File: src/rtl/switch_debounce_filter_if.sv
// Switch debouncer signal bundle: raw pin in, clean level and edge strobes out.
// The filter takes the slave modport; the switch/pin side takes the master modport.
interface switch_debounce_filter_if;
  logic i_Switch;
  logic o_Switch;
  logic o_Rise;
  logic o_Fall;

  modport master (
    output i_Switch,
    input  o_Switch,
    input  o_Rise,
    input  o_Fall
  );

  modport slave (
    input  i_Switch,
    output o_Switch,
    output o_Rise,
    output o_Fall
  );
endinterface

File: src/rtl/switch_debounce_filter.sv
// Synchronises a bouncy push-button and accepts a new level only after it holds
// for DEBOUNCE_LIMIT consecutive samples; emits a clean level plus rise/fall strobes.
module switch_debounce_filter #(
  parameter int unsigned DEBOUNCE_LIMIT = 250000,
  parameter int unsigned CNT_WIDTH      = 18,
  parameter int unsigned SYNC_STAGES    = 2
) (
  input logic                    i_Clk,
  input logic                    i_Rst_L,
  switch_debounce_filter_if.slave sw_if
);

  if (DEBOUNCE_LIMIT < 2) begin : g_bad_limit
    $error("DEBOUNCE_LIMIT must be >= 2");
  end
  if (SYNC_STAGES < 2) begin : g_bad_sync
    $error("SYNC_STAGES must be >= 2");
  end
  if (((64'(DEBOUNCE_LIMIT) - 64'd1) >> CNT_WIDTH) != 64'd0) begin : g_bad_width
    $error("DEBOUNCE_LIMIT-1 does not fit in CNT_WIDTH bits");
  end

  localparam logic [CNT_WIDTH-1:0] CntMax = CNT_WIDTH'(DEBOUNCE_LIMIT - 1);
  localparam logic [CNT_WIDTH-1:0] CntOne = CNT_WIDTH'(1);

  typedef enum logic [1:0] {
    StStableLow,
    StWaitHigh,
    StStableHigh,
    StWaitLow
  } state_e;

  state_e                 state_q, state_d;
  logic [CNT_WIDTH-1:0]   cnt_q, cnt_d;
  logic [SYNC_STAGES-1:0] sync_q, sync_d;
  logic                   switch_q, switch_d;
  logic                   rise_q, rise_d;
  logic                   fall_q, fall_d;
  logic                   s;

  assign sync_d = {sync_q[SYNC_STAGES-2:0], sw_if.i_Switch};
  assign s      = sync_q[SYNC_STAGES-1];

  always_ff @(posedge i_Clk or negedge i_Rst_L) begin
    if (!i_Rst_L) begin
      sync_q   <= '0;
      state_q  <= StStableLow;
      cnt_q    <= '0;
      switch_q <= 1'b0;
      rise_q   <= 1'b0;
      fall_q   <= 1'b0;
    end else begin
      sync_q   <= sync_d;
      state_q  <= state_d;
      cnt_q    <= cnt_d;
      switch_q <= switch_d;
      rise_q   <= rise_d;
      fall_q   <= fall_d;
    end
  end

  // Any sample matching the current clean level throws away the partial count.
  always_comb begin
    state_d  = state_q;
    cnt_d    = cnt_q;
    switch_d = switch_q;
    rise_d   = 1'b0;
    fall_d   = 1'b0;
    unique case (state_q)
      StStableLow: begin
        cnt_d = '0;
        if (s) begin
          state_d = StWaitHigh;
          cnt_d   = CntOne;
        end
      end
      StWaitHigh: begin
        if (!s) begin
          state_d = StStableLow;
          cnt_d   = '0;
        end else if (cnt_q == CntMax) begin
          state_d  = StStableHigh;
          cnt_d    = '0;
          switch_d = 1'b1;
          rise_d   = 1'b1;
        end else begin
          cnt_d = cnt_q + CntOne;
        end
      end
      StStableHigh: begin
        cnt_d = '0;
        if (!s) begin
          state_d = StWaitLow;
          cnt_d   = CntOne;
        end
      end
      StWaitLow: begin
        if (s) begin
          state_d = StStableHigh;
          cnt_d   = '0;
        end else if (cnt_q == CntMax) begin
          state_d  = StStableLow;
          cnt_d    = '0;
          switch_d = 1'b0;
          fall_d   = 1'b1;
        end else begin
          cnt_d = cnt_q + CntOne;
        end
      end
      default: begin
        state_d = StStableLow;
        cnt_d   = '0;
      end
    endcase
  end

  assign sw_if.o_Switch = switch_q;
  assign sw_if.o_Rise   = rise_q;
  assign sw_if.o_Fall   = fall_q;

endmodule

File: src/flat_wrapper.sv
// flat-port wrapper written by rule: the top's interface ports become plain ports
module switch_debounce_filter_flat 
#(
  parameter int unsigned DEBOUNCE_LIMIT = 250000,
  parameter int unsigned CNT_WIDTH      = 18,
  parameter int unsigned SYNC_STAGES    = 2
)
  (i_Clk, i_Rst_L, sw_if_i_Switch, sw_if_o_Switch, sw_if_o_Rise, sw_if_o_Fall);
  switch_debounce_filter_if sw_if_i ();
  input logic i_Clk;
  input logic i_Rst_L;
  input wire logic [$bits(sw_if_i.i_Switch)-1:0] sw_if_i_Switch;
  output wire logic [$bits(sw_if_i.o_Switch)-1:0] sw_if_o_Switch;
  output wire logic [$bits(sw_if_i.o_Rise)-1:0] sw_if_o_Rise;
  output wire logic [$bits(sw_if_i.o_Fall)-1:0] sw_if_o_Fall;
  assign sw_if_i.i_Switch = sw_if_i_Switch;
  assign sw_if_o_Switch = sw_if_i.o_Switch;
  assign sw_if_o_Rise = sw_if_i.o_Rise;
  assign sw_if_o_Fall = sw_if_i.o_Fall;
  switch_debounce_filter #(.DEBOUNCE_LIMIT(DEBOUNCE_LIMIT), .CNT_WIDTH(CNT_WIDTH), .SYNC_STAGES(SYNC_STAGES)) u_core (.i_Clk(i_Clk), .i_Rst_L(i_Rst_L), .sw_if(sw_if_i));
endmodule
File: config.mk
export PLATFORM = asap7
export DESIGN_NAME = switch_debounce_filter_flat
export DESIGN_NICKNAME = d
export VERILOG_FILES = /design/src/rtl/switch_debounce_filter_if.sv /design/src/rtl/switch_debounce_filter.sv /design/src/flat_wrapper.sv
export SDC_FILE = /design/constraint.sdc
export NUM_CORES = 1
export LEC_CHECK = 0
export ABC_AREA = 1
export BUFFER_PORTS_ARGS = -buffer_cell BUFx4_ASAP7_75t_R
export CAP_MARGIN = 20
export CORE_MARGIN = 2
export CORE_UTILIZATION = 40
export CORNER = TC
export CTS_CLUSTER_DIAMETER = 25
export DETAILED_ROUTE_END_ITERATION = 8
export MAX_ROUTING_LAYER = M5
export PLACE_DENSITY = 0.55
export SYNTH_ARGS = -nofsm -noshare
export SYNTH_HDL_FRONTEND = slang
export SYNTH_SLANG_ARGS = --single-unit
File: constraint.sdc
# times in ps, capacitances in fF
create_clock -name i_Clk -period 308 [get_ports i_Clk]
set_clock_uncertainty 10 [all_clocks]
set_input_delay 0 -clock i_Clk [delete_from_list [all_inputs] [get_ports i_Clk]]
set_output_delay 0 -clock i_Clk [all_outputs]
set_load 3 [all_outputs]
==> results of run 1 <==
[kinds of logic after synthesis]
group | Yosys count | share of synthesized area
AO/OA/AOI/OAI | 16 | 0.0748
XOR/XNOR | 2 | 0.0144
buffers and inverters | 28 | 0.0643
flip-flops | 25 | 0.426
other | 1 | 0.00197
AND/OR/NAND/NOR | 83 | 0.418
[stage by stage]
step / hold slack (ps) / instance area (um^2) / power, mW / instances
finish: -0.0648 / 26.5 / 0.192 / 252
global route: 1.98 / 26.5 / 0.201 / 252
global placement: 2.53 / 25.6 / 0.139 / 241
floorplan: -31.2 / 23.3 / 0.133 / 179
CTS: 2.16 / 26.5 / 0.194 / 252
detailed placement: 2.61 / 25.6 / 0.140 / 241
[power groups by stage]
stage	sequential [mW]	combinational, mW	clock, mW
finish	0.0786	0.0598	0.0538
global route	0.0792	0.0634	0.0583
CTS	0.0787	0.0603	0.0552
detailed placement	0.0811	0.0588	0
global placement	0.0810	0.0583	0
floorplan	0.0804	0.0528	0
[state kept, by name, summed over array words and instances (netlist names)]
name and cells:
u_core.cnt_q 18, u_core.state_q 2, u_core.sw_if.o_Fall 1, u_core.sw_if.o_Rise 1, u_core.sw_if.o_Switch 1, u_core.sync_q 2
[layer usage]
metal,part of all wire,wire length (um)
M7,0,0
M2,0.41,143
M4,0.043,15
M3,0.52,179
M5,0.017,6
M6,0,0
[final timing paths]
| kind | from | to | slack (ps) | cells past startpoint |
|---|---|---|---|---|
| setup / recovery | u_core.cnt_q[0] | u_core.cnt_q[15] | 28 | 7 |
| hold / removal | i_Rst_L | u_core.cnt_q[10] | -0.06 | 4 |
| setup reg to reg | u_core.cnt_q[0] | u_core.cnt_q[15] | 28 | 7 |
| hold reg to reg | u_core.sync_q[0] | u_core.sync_q[1] | 35 | 1 |
| max in group asynchronous | i_Rst_L | u_core.cnt_q[5] | 258 | 4 |
| min in group i_Clk | sw_if_i_Switch | u_core.sync_q[0] | 6 | 5 |
[layout make-up]
| cell class | instances | share of cell area |
|---|---|---|
| sequential | 25 | 0.358 |
| tap | 54 | 0.0594 |
| clock buffer | 4 | 0.0160 |
| tie | 25 | 0.0413 |
| timing repair buffer | 16 | 0.0517 |
| inverter | 27 | 0.0484 |
| multi-input combinational | 101 | 0.426 |
[worst max-delay path: stages, from the launching register on]
cell	delay, ps
DFFASRHQNx1	83
NOR2x2	28
NAND2x2	27
NOR2x2	29
NAND2x2	29
OR2x2	28
NAND2x1	10
AOI21x1	12
[synth_stat cells, types with 2 or more instances]
master,instances
INVx2,7
AND2x2,3
OR3x1,4
AOI21x1,3
OA21x2,2
AO21x1,6
DFFASRHQNx1,25
AND4x1,2
NAND3x1,2
NAND2x2,4
NOR2x2,3
NOR3x1,2
OAI21x1,5
AND3x4,10
NAND2x1,22
AND3x1,7
AND2x4,2
NOR2x1,20
XOR2x2,2
INVx1,20
[placed cells by master (no fill, tap or decap), types with 3 or more instances in the layout]
master | netlist | routed
AOI21x1 | 3 | 3
DFFASRHQNx1 | 25 | 25
NOR2x1 | 20 | 20
BUFx2 | 0 | 10
AND2x2 | 3 | 3
AND3x4 | 10 | 10
OAI21x1 | 5 | 5
TIEHIx1 | 1 | 25
AND3x1 | 7 | 7
BUFx3 | 0 | 4
OR3x1 | 4 | 4
INVx2 | 7 | 7
BUFx4 | 0 | 5
AO21x1 | 6 | 6
INVx1 | 20 | 20
NAND2x1 | 22 | 22
NAND2x2 | 4 | 4
NOR2x2 | 3 | 3
==> reports/qor.yml, run 1 <==
cts_sinks: 25
avgSynthCellArea_um2: 0.143
hold_viol: 2
netlist_instances: 155
synthArstFlopShare: 1.00
status: "complete, but fails checks"
num_antenna_cells: 0
ys_types: 24
gp_congestion: 0.613
relSlewSlack: 0.652
grt_busiest_layer: "M2"
initial_core_util: 0.412
endpoint_kind: "flop"
ys.flop_type: "DFFASRHQNx1"
p_comb_frac: 0.311
cap_violations: 0
critPathMaxFanout: 7
setup_viol: 0
fillCellCount: 312
critPathKind: "reg2reg"
ir_worst_vdd_mv: 1.51
multi_input_area_um2: 11.3
ios: 6
drt_iter0_drc: 27
hp-class: "in2async"
cts_hold_buf: 7
synth_seq_cells: 25
route.detailed.wl_per_inst_um: 1.37
fin_util: 0.491
synth_warnings: 1
required_ps: 330
root_buffer: "BUFx2"
holdWs_ps: -0.0648
power_density_nw_per_um2: 7250
p_leak_nw: 18.7
max_freq_ghz: 3.58
tightest_slew_ps: 111
violations: "negative hold slack"
htreeDepth: 1
die_area_um2: 131
cts_setup_buffers: 0
die_h_um: 11.5
clkTransAtPathRegs_ps: 45
layout_setup_ws_ps: 28.4
io_buffer_count: 5
drc: 0
clk_path_buf_depth: 2
syn-cell-area_um2: 22.2
startpoint_type: "flop"
layout_min_cycle_time_ps: 280
cts_made_buffers: 3
layout-drive-gt1-share: 0.278
grt_pass1_wl_um: 591
grt.overflow.total: 0
finalSetupTns_ps: 0
hpwl_um: 272
nets: 202
tritoncts: "built"
pre_cts_ws_ps: 35.8
clockPowerShare: 0.280
clock_latency_ps: 51
yosys-top-cells-area: "DFFASRHQNx1 43%, AND3x4 9.2%, NAND2x1 8.7%"
fin_crit_sh: 0.908
dr.pass1.iters: 3
rsz0062_at_grt: "no"
via_per_inst: 5.32
grt_max_degree: 26
grt_util_m4: 0.0104
synthToLayoutAreaGrowth_pct: 19.2
num_vias: 1341
synth-seq-area-share: 0.426
fp-row-count: 27
seqCellArea_um2: 9.48
grt_pass1_vias: 1365
use_m2: 0.0741
chipWidth_um: 11.5
finalWirelength_um: 345
p_sw_uw: 78.4
core-area_um2: 53.9
maxSlewViolCount: 0
cp.arrival_ps: 302
p_seq_frac: 0.409
swShare: 0.408
ctsResizeCount: 0
synth.top_cell.area_share: 0.426
synth_area_leader_cell: "DFFASRHQNx1"
ant_nets: 0
grt_use_total: 0.0441
power.internal_uw: 114
use_m3: 0.0701
Power figures use the tool's default switching activity.
==> run 2, diff against run 1 <==
--- a/config.mk
+++ b/config.mk
@@ -14,7 +14,7 @@
 export CTS_CLUSTER_DIAMETER = 25
 export DETAILED_ROUTE_END_ITERATION = 8
 export MAX_ROUTING_LAYER = M5
-export PLACE_DENSITY = 0.55
+export PLACE_DENSITY = 0.56
 export SYNTH_ARGS = -nofsm -noshare
 export SYNTH_HDL_FRONTEND = slang
 export SYNTH_SLANG_ARGS = --single-unit
==> reports/qor.yml, run 2 (same netlist as run 1, synthesis figures left out) <==
p_seq_frac: 0.410  # about the same
dr.pass1.iters: 3  # unchanged
die_h_um: 11.5  # unchanged
ios: 6  # unchanged
ir_worst_vdd_mv: 2.11  # +40%
top_regs: "u_core.cnt_q: 18 flops, u_core.state_q: 2 flops, u_core.sync_q: 2 flops"
rsz0062_at_grt: "no"
startpoint_type: "flop"
grt_pass1_vias: 1262  # -7.5%
slowest_delay_ps: 85  # about the same
clk_path_buf_depth: 2  # unchanged
fin_cells: 249  # -1.2%
drt_iter0_drc: 27  # unchanged
io_buffer_count: 5  # unchanged
endpoint_kind: "flop"
hp-class: "in2async"
grt.overflow.total: 0  # unchanged
r2r_cells: 6  # -1
relSlewSlack: 0.651  # -0.00134
num_vias: 1297  # -3.3%
finalSetupTns_ps: 0  # unchanged
fin_crit_sh: 0.916  # +0.00838
layout_min_cycle_time_ps: 282  # +2.58 ps
p_leak_nw: 18.0  # -3.4%
largest_reg_flops: 18  # unchanged
slowest_stage: "DFFASRHQNx1"
p_sw_uw: 78.5  # +0.11%
clock_latency_ps: 51  # about the same
power_density_nw_per_um2: 7330  # +1.1%
nets: 199  # -1.5%
required_ps: 335  # +4 ps
critPathMaxFanout: 7  # unchanged
route.detailed.wl_per_inst_um: 1.40  # +2.1%
critPathKind: "reg2reg"
finalWirelength_um: 348  # +0.87%
clkTransAtPathRegs_ps: 44  # -2 ps
drc: 0  # unchanged
r2r_slack_ps: 26  # -3 ps
max_freq_ghz: 3.54  # -0.92%
setup_viol: 0  # unchanged
cp_top_family: "simple AND/OR/NAND/NOR gates"
initial_core_util: 0.412  # unchanged
grt_pass1_wl_um: 591  # unchanged
root_buffer: "BUFx2"
r2r_start: "u_core.cnt_q[0]"
crit_buf_inv: 0  # unchanged
top_register: "u_core.cnt_q"
p_comb_frac: 0.312  # about the same
cp.arrival_ps: 309  # +7 ps
gp_congestion: 0.599  # -2.4%
tightest_slew_ps: 112  # +0.429 ps
chipWidth_um: 11.5  # unchanged
tritoncts: "built"
placed_area_um2: 25.3  # -1.0%
grt_max_degree: 26  # unchanged
ctsResizeCount: 0  # unchanged
clockPowerShare: 0.278  # -0.002
layout-drive-gt1-share: 0.267  # -0.0111
layout_setup_ws_ps: 25.8  # -2.58 ps
post-place-cells: 238  # -1.2%
fp-row-count: 27  # unchanged
pre_cts_ws_ps: 32.5  # -3.38 ps
via_per_inst: 5.21  # -2.1%
layout_common_cells: "25 x DFFASRHQNx1, 25 x TIEHIx1, 22 x NAND2x1"
die_area_um2: 131  # unchanged
htreeDepth: 1  # unchanged
total_power_uw: 192  # about the same
ant_nets: 0  # unchanged
cap_violations: 0  # unchanged
hold_viol: 0  # -2
holdWs_ps: 0.718  # +0.782 ps
status: "complete, no violations"
cts_made_buffers: 3  # unchanged
maxSlewViolCount: 0  # unchanged
fin_util: 0.487  # -0.00487
hpwl_um: 273  # +0.33%
crit-reg2reg-capture: "u_core.cnt_q[14]"
num_antenna_cells: 0  # unchanged
core-area_um2: 53.9  # unchanged
cts_setup_buffers: 0  # unchanged
cts_sinks: 25  # unchanged
swShare: 0.408  # about the same
cp_cell_sequence: "NOR2x2 -> NAND2x2 -> NOR2x2 -> NAND2x2 -> OR2x2 -> AND3x4"
fin_area_um2: 26.2  # -0.99%
synthToLayoutAreaGrowth_pct: 18.0
grt_use_total: 0.0441  # -0.0000498
power.internal_uw: 114  # about the same
-- run 2: changes by cell type in the layout (fill, tap and decap cells not counted), sizes merged --
cell	before	now
BUF	20	17
-- run 2: per-layer routing --
metal  routed length (um)  GRT usage  up-vias
M1                      -          -      537
M2                    145     0.0756      730
M3                    179     0.0696       22
M4                     16     0.0101        8
M5                      6    0.00828        0
M6                      0          -        0
M7                      0          -        -
-- run 2: power by group through the flow --
stage / combinational [mW] / sequential, mW / clock [mW]
6_report: 0.0600 / 0.0788 / 0.0536
5_1_grt: 0.0635 / 0.0790 / 0.0587
4_1_cts: 0.0604 / 0.0787 / 0.0551
3_5_place_dp: 0.0588 / 0.0811 / 0
3_3_place_gp: 0.0583 / 0.0809 / 0
2_1_floorplan: 0.0528 / 0.0804 / 0
-- run 2: how the worst max path moves through the flow --
stage	from	endpoint	slack [ps]	cells past startpoint
finish	u_core.cnt_q[0]	u_core.cnt_q[14]	26	6
global route	u_core.cnt_q[0]	u_core.cnt_q[15]	16	7
CTS	u_core.cnt_q[0]	u_core.cnt_q[15]	26	7
detailed placement	u_core.cnt_q[0]	u_core.cnt_q[15]	32	7
global placement	u_core.cnt_q[0]	u_core.cnt_q[15]	36	7
floorplan	u_core.cnt_q[0]	u_core.cnt_q[15]	52	7
-- run 2: final cells by class --
cell class | instances | area (um^2)
Tie cell | 25 | 1.09
Multi-Input combinational cell | 101 | 11.3
Timing Repair Buffer | 13 | 1.11
Fill cell | 299 | 27.7
Sequential cell | 25 | 9.48
Clock buffer | 4 | 0.423
Inverter | 27 | 1.28
Tap cell | 54 | 1.57
-- run 2: worst register-to-register path: cells and delay by family (launching register included) --
kind | cells | stage delay, ps
flops | 1 | 85
simple gates | 6 | 174
-- run 2: what timing repair did --
action | CTS | global route
hold buffers | 7 | 0
hold endpoints to repair | 26 | 0
endpoints found under the setup margin | 0 | 0
==> run 3, diff against run 2 <==
==> constraint.sdc (replaced) <==
# times in ps, capacitances in fF
create_clock -name i_Clk -period 308 [get_ports i_Clk]
set_clock_uncertainty 10 [all_clocks]
set_input_delay 46.2 -clock i_Clk [delete_from_list [all_inputs] [get_ports i_Clk]]
set_output_delay 46.2 -clock i_Clk [all_outputs]
set_load 3 [all_outputs]
==> reports/qor.yml, run 3 (same netlist as run 1, synthesis figures left out) <==
route.detailed.wl_per_inst_um: 1.39  # -0.23%
required_ps: 330  # -5 ps
tritoncts: "built"
routedLengthm2_um: 141  # -2.8%
cap_violations: 0  # unchanged
die_area_um2: 131  # unchanged
max_freq_ghz: 3.54  # -0.10%
synthToLayoutAreaGrowth_pct: 17.0
fillCellCount: 299  # unchanged
chipWidth_um: 11.5  # unchanged
clk_path_buf_depth: 2  # unchanged
num_vias: 1302  # +0.39%
clockPowerShare: 0.279  # about the same
fp-row-count: 27  # unchanged
clkTransAtPathRegs_ps: 44  # about the same
top_register: "u_core.cnt_q"
grt_use_total: 0.0436  # -0.000474
cts_made_buffers: 3  # unchanged
hpwl_um: 273  # unchanged
top_regs: "u_core.cnt_q: 18 flops, u_core.state_q: 2 flops, u_core.sync_q: 2 flops"
maxSlewViolCount: 0  # unchanged
ant_nets: 0  # unchanged
slowest_stage: "DFFASRHQNx1"
htreeDepth: 1  # unchanged
clock_latency_ps: 51  # about the same
finalSetupTns_ps: 0  # unchanged
core-area_um2: 53.9  # unchanged
crit-reg2reg-capture: "u_core.cnt_q[15]"
post-place-cells: 238  # unchanged
endpoint_kind: "flop"
via_per_inst: 5.29  # +1.6%
cp.arrival_ps: 304  # -5 ps
cts_sinks: 25  # unchanged
rsz0062_at_grt: "no"
initial_core_util: 0.412  # unchanged
ios: 6  # unchanged
layout_min_cycle_time_ps: 282  # +0.292 ps
tightest_slew_ps: 89.9  # -21.8 ps
gp_congestion: 0.599  # unchanged
cp_top_family: "simple AND/OR/NAND/NOR gates"
grt_pass1_vias: 1244  # -1.4%
cts_setup_buffers: 0  # unchanged
drc: 0  # unchanged
startpoint_type: "flop"
crit_buf_inv: 0  # unchanged
grt.overflow.total: 0  # unchanged
setup_viol: 0  # unchanged
layout-drive-gt1-share: 0.255  # -0.0115
r2r_start: "u_core.cnt_q[0]"
hold_viol: 0  # unchanged
pre_cts_ws_ps: 32.5  # unchanged
dr.pass1.iters: 3  # unchanged
drt_iter0_drc: 21  # -22%
status: "complete, no violations"
nets: 196  # -1.5%
p_sw_uw: 78.1  # -0.59%
largest_reg_flops: 18  # unchanged
layout_setup_ws_ps: 25.6  # -0.292 ps
critPathMaxFanout: 7  # unchanged
grt_max_degree: 26  # unchanged
cp_cell_sequence: "NOR2x2 -> NAND2x2 -> NOR2x2 -> NAND2x2 -> OR2x2 -> NAND2x1 -> AOI21x1"
slowest_delay_ps: 85  # about the same
p_seq_frac: 0.412  # +0.002
r2r_cells: 7  # +1
io_buffer_count: 5  # unchanged
layout_common_cells: "25 x DFFASRHQNx1, 25 x TIEHIx1, 22 x NAND2x1"
critPathKind: "reg2reg"
fin_crit_sh: 0.917  # +0.000949
finalWirelength_um: 343  # -1.4%
power.internal_uw: 113  # -0.42%
grt_pass1_wl_um: 585  # -1.0%
num_antenna_cells: 0  # unchanged
p_leak_nw: 17.8  # -1.1%
relSlewSlack: 0.719  # +0.0682
swShare: 0.408  # -0.000416
wl_m4_um: 17  # +6.3%
r2r_slack_ps: 26  # about the same
die_h_um: 11.5  # unchanged
root_buffer: "BUFx2"
p_comb_frac: 0.309  # -0.003
wl_m3_um: 177  # -1.1%
fin_cells: 246  # -1.2%
ir_worst_vdd_mv: 2.11  # -0.17%
hp-class: "in2async"
power_density_nw_per_um2: 7360  # +0.35%
==> run 3: layer usage <==
metal	GRT usage	vias up	share of wire
M1	-	531	-
M2	0.0753	739	0.41
M3	0.0682	24	0.52
M4	0.0101	8	0.050
M5	0.00828	0	0.017
M6	-	0	0
M7	-	-	0
==> run 3: what timing repair did <==
| item | 4_1_cts | 5_1_grt |
|---|---|---|
| hold buffers | 3 | 1 |
| gates resized for setup | 0 | 0 |
| hold endpoints to repair | 26 | 8 |
==> run 3: power groups by stage <==
| stage | combinational [mW] | sequential, mW | clock, mW |
|---|---|---|---|
| CTS | 0.0596 | 0.0787 | 0.0551 |
| floorplan | 0.0528 | 0.0804 | 0 |
| global placement | 0.0583 | 0.0809 | 0 |
| detailed placement | 0.0588 | 0.0811 | 0 |
| global route | 0.0629 | 0.0790 | 0.0587 |
| finish | 0.0592 | 0.0788 | 0.0534 |
==> run 3: final cells by class <==
| class | instances | area, um^2 | area share |
|---|---|---|---|
| clock buffer | 4 | 0.423 | 0.0162 |
| inverter | 27 | 1.28 | 0.0493 |
| multi-input combinational | 101 | 11.3 | 0.434 |
| sequential | 25 | 9.48 | 0.364 |
| tap | 54 | 1.57 | 0.0605 |
| tie | 25 | 1.09 | 0.0420 |
| timing repair buffer | 10 | 0.889 | 0.0342 |
==> run 3: worst max-delay path by stage <==
stage | from | endpoint | slack [ps] | cells past startpoint
4_1_cts | u_core.cnt_q[0] | u_core.cnt_q[15] | 26 | 7
2_1_floorplan | u_core.cnt_q[0] | u_core.cnt_q[15] | 52 | 7
6_report | u_core.cnt_q[0] | u_core.cnt_q[15] | 26 | 7
3_3_place_gp | u_core.cnt_q[0] | u_core.cnt_q[15] | 36 | 7
5_1_grt | u_core.cnt_q[0] | u_core.cnt_q[15] | 16 | 7
3_5_place_dp | u_core.cnt_q[0] | u_core.cnt_q[15] | 32 | 7
==> run 3: per-stage QoR <==
step / power [mW] / cell area (um^2) / hold slack, ps / utilization
floorplan: 0.133 / 23.3 / 15.0 / -
global route: 0.201 / 26.0 / 13.3 / 0.483
CTS: 0.193 / 26.0 / 1.34 / 0.481
global placement: 0.139 / 25.3 / 36.7 / 0.469
detailed placement: 0.140 / 25.3 / 37.2 / 0.469
finish: 0.191 / 26.0 / 17.1 / 0.483
==> run 3: worst reg2reg max path: stages, from the launching register on <==
cell and delay, ps:
DFFASRHQNx1 85, NOR2x2 28, NAND2x2 27, NOR2x2 30, NAND2x2 31, OR2x2 30, NAND2x1 10, AOI21x1 12
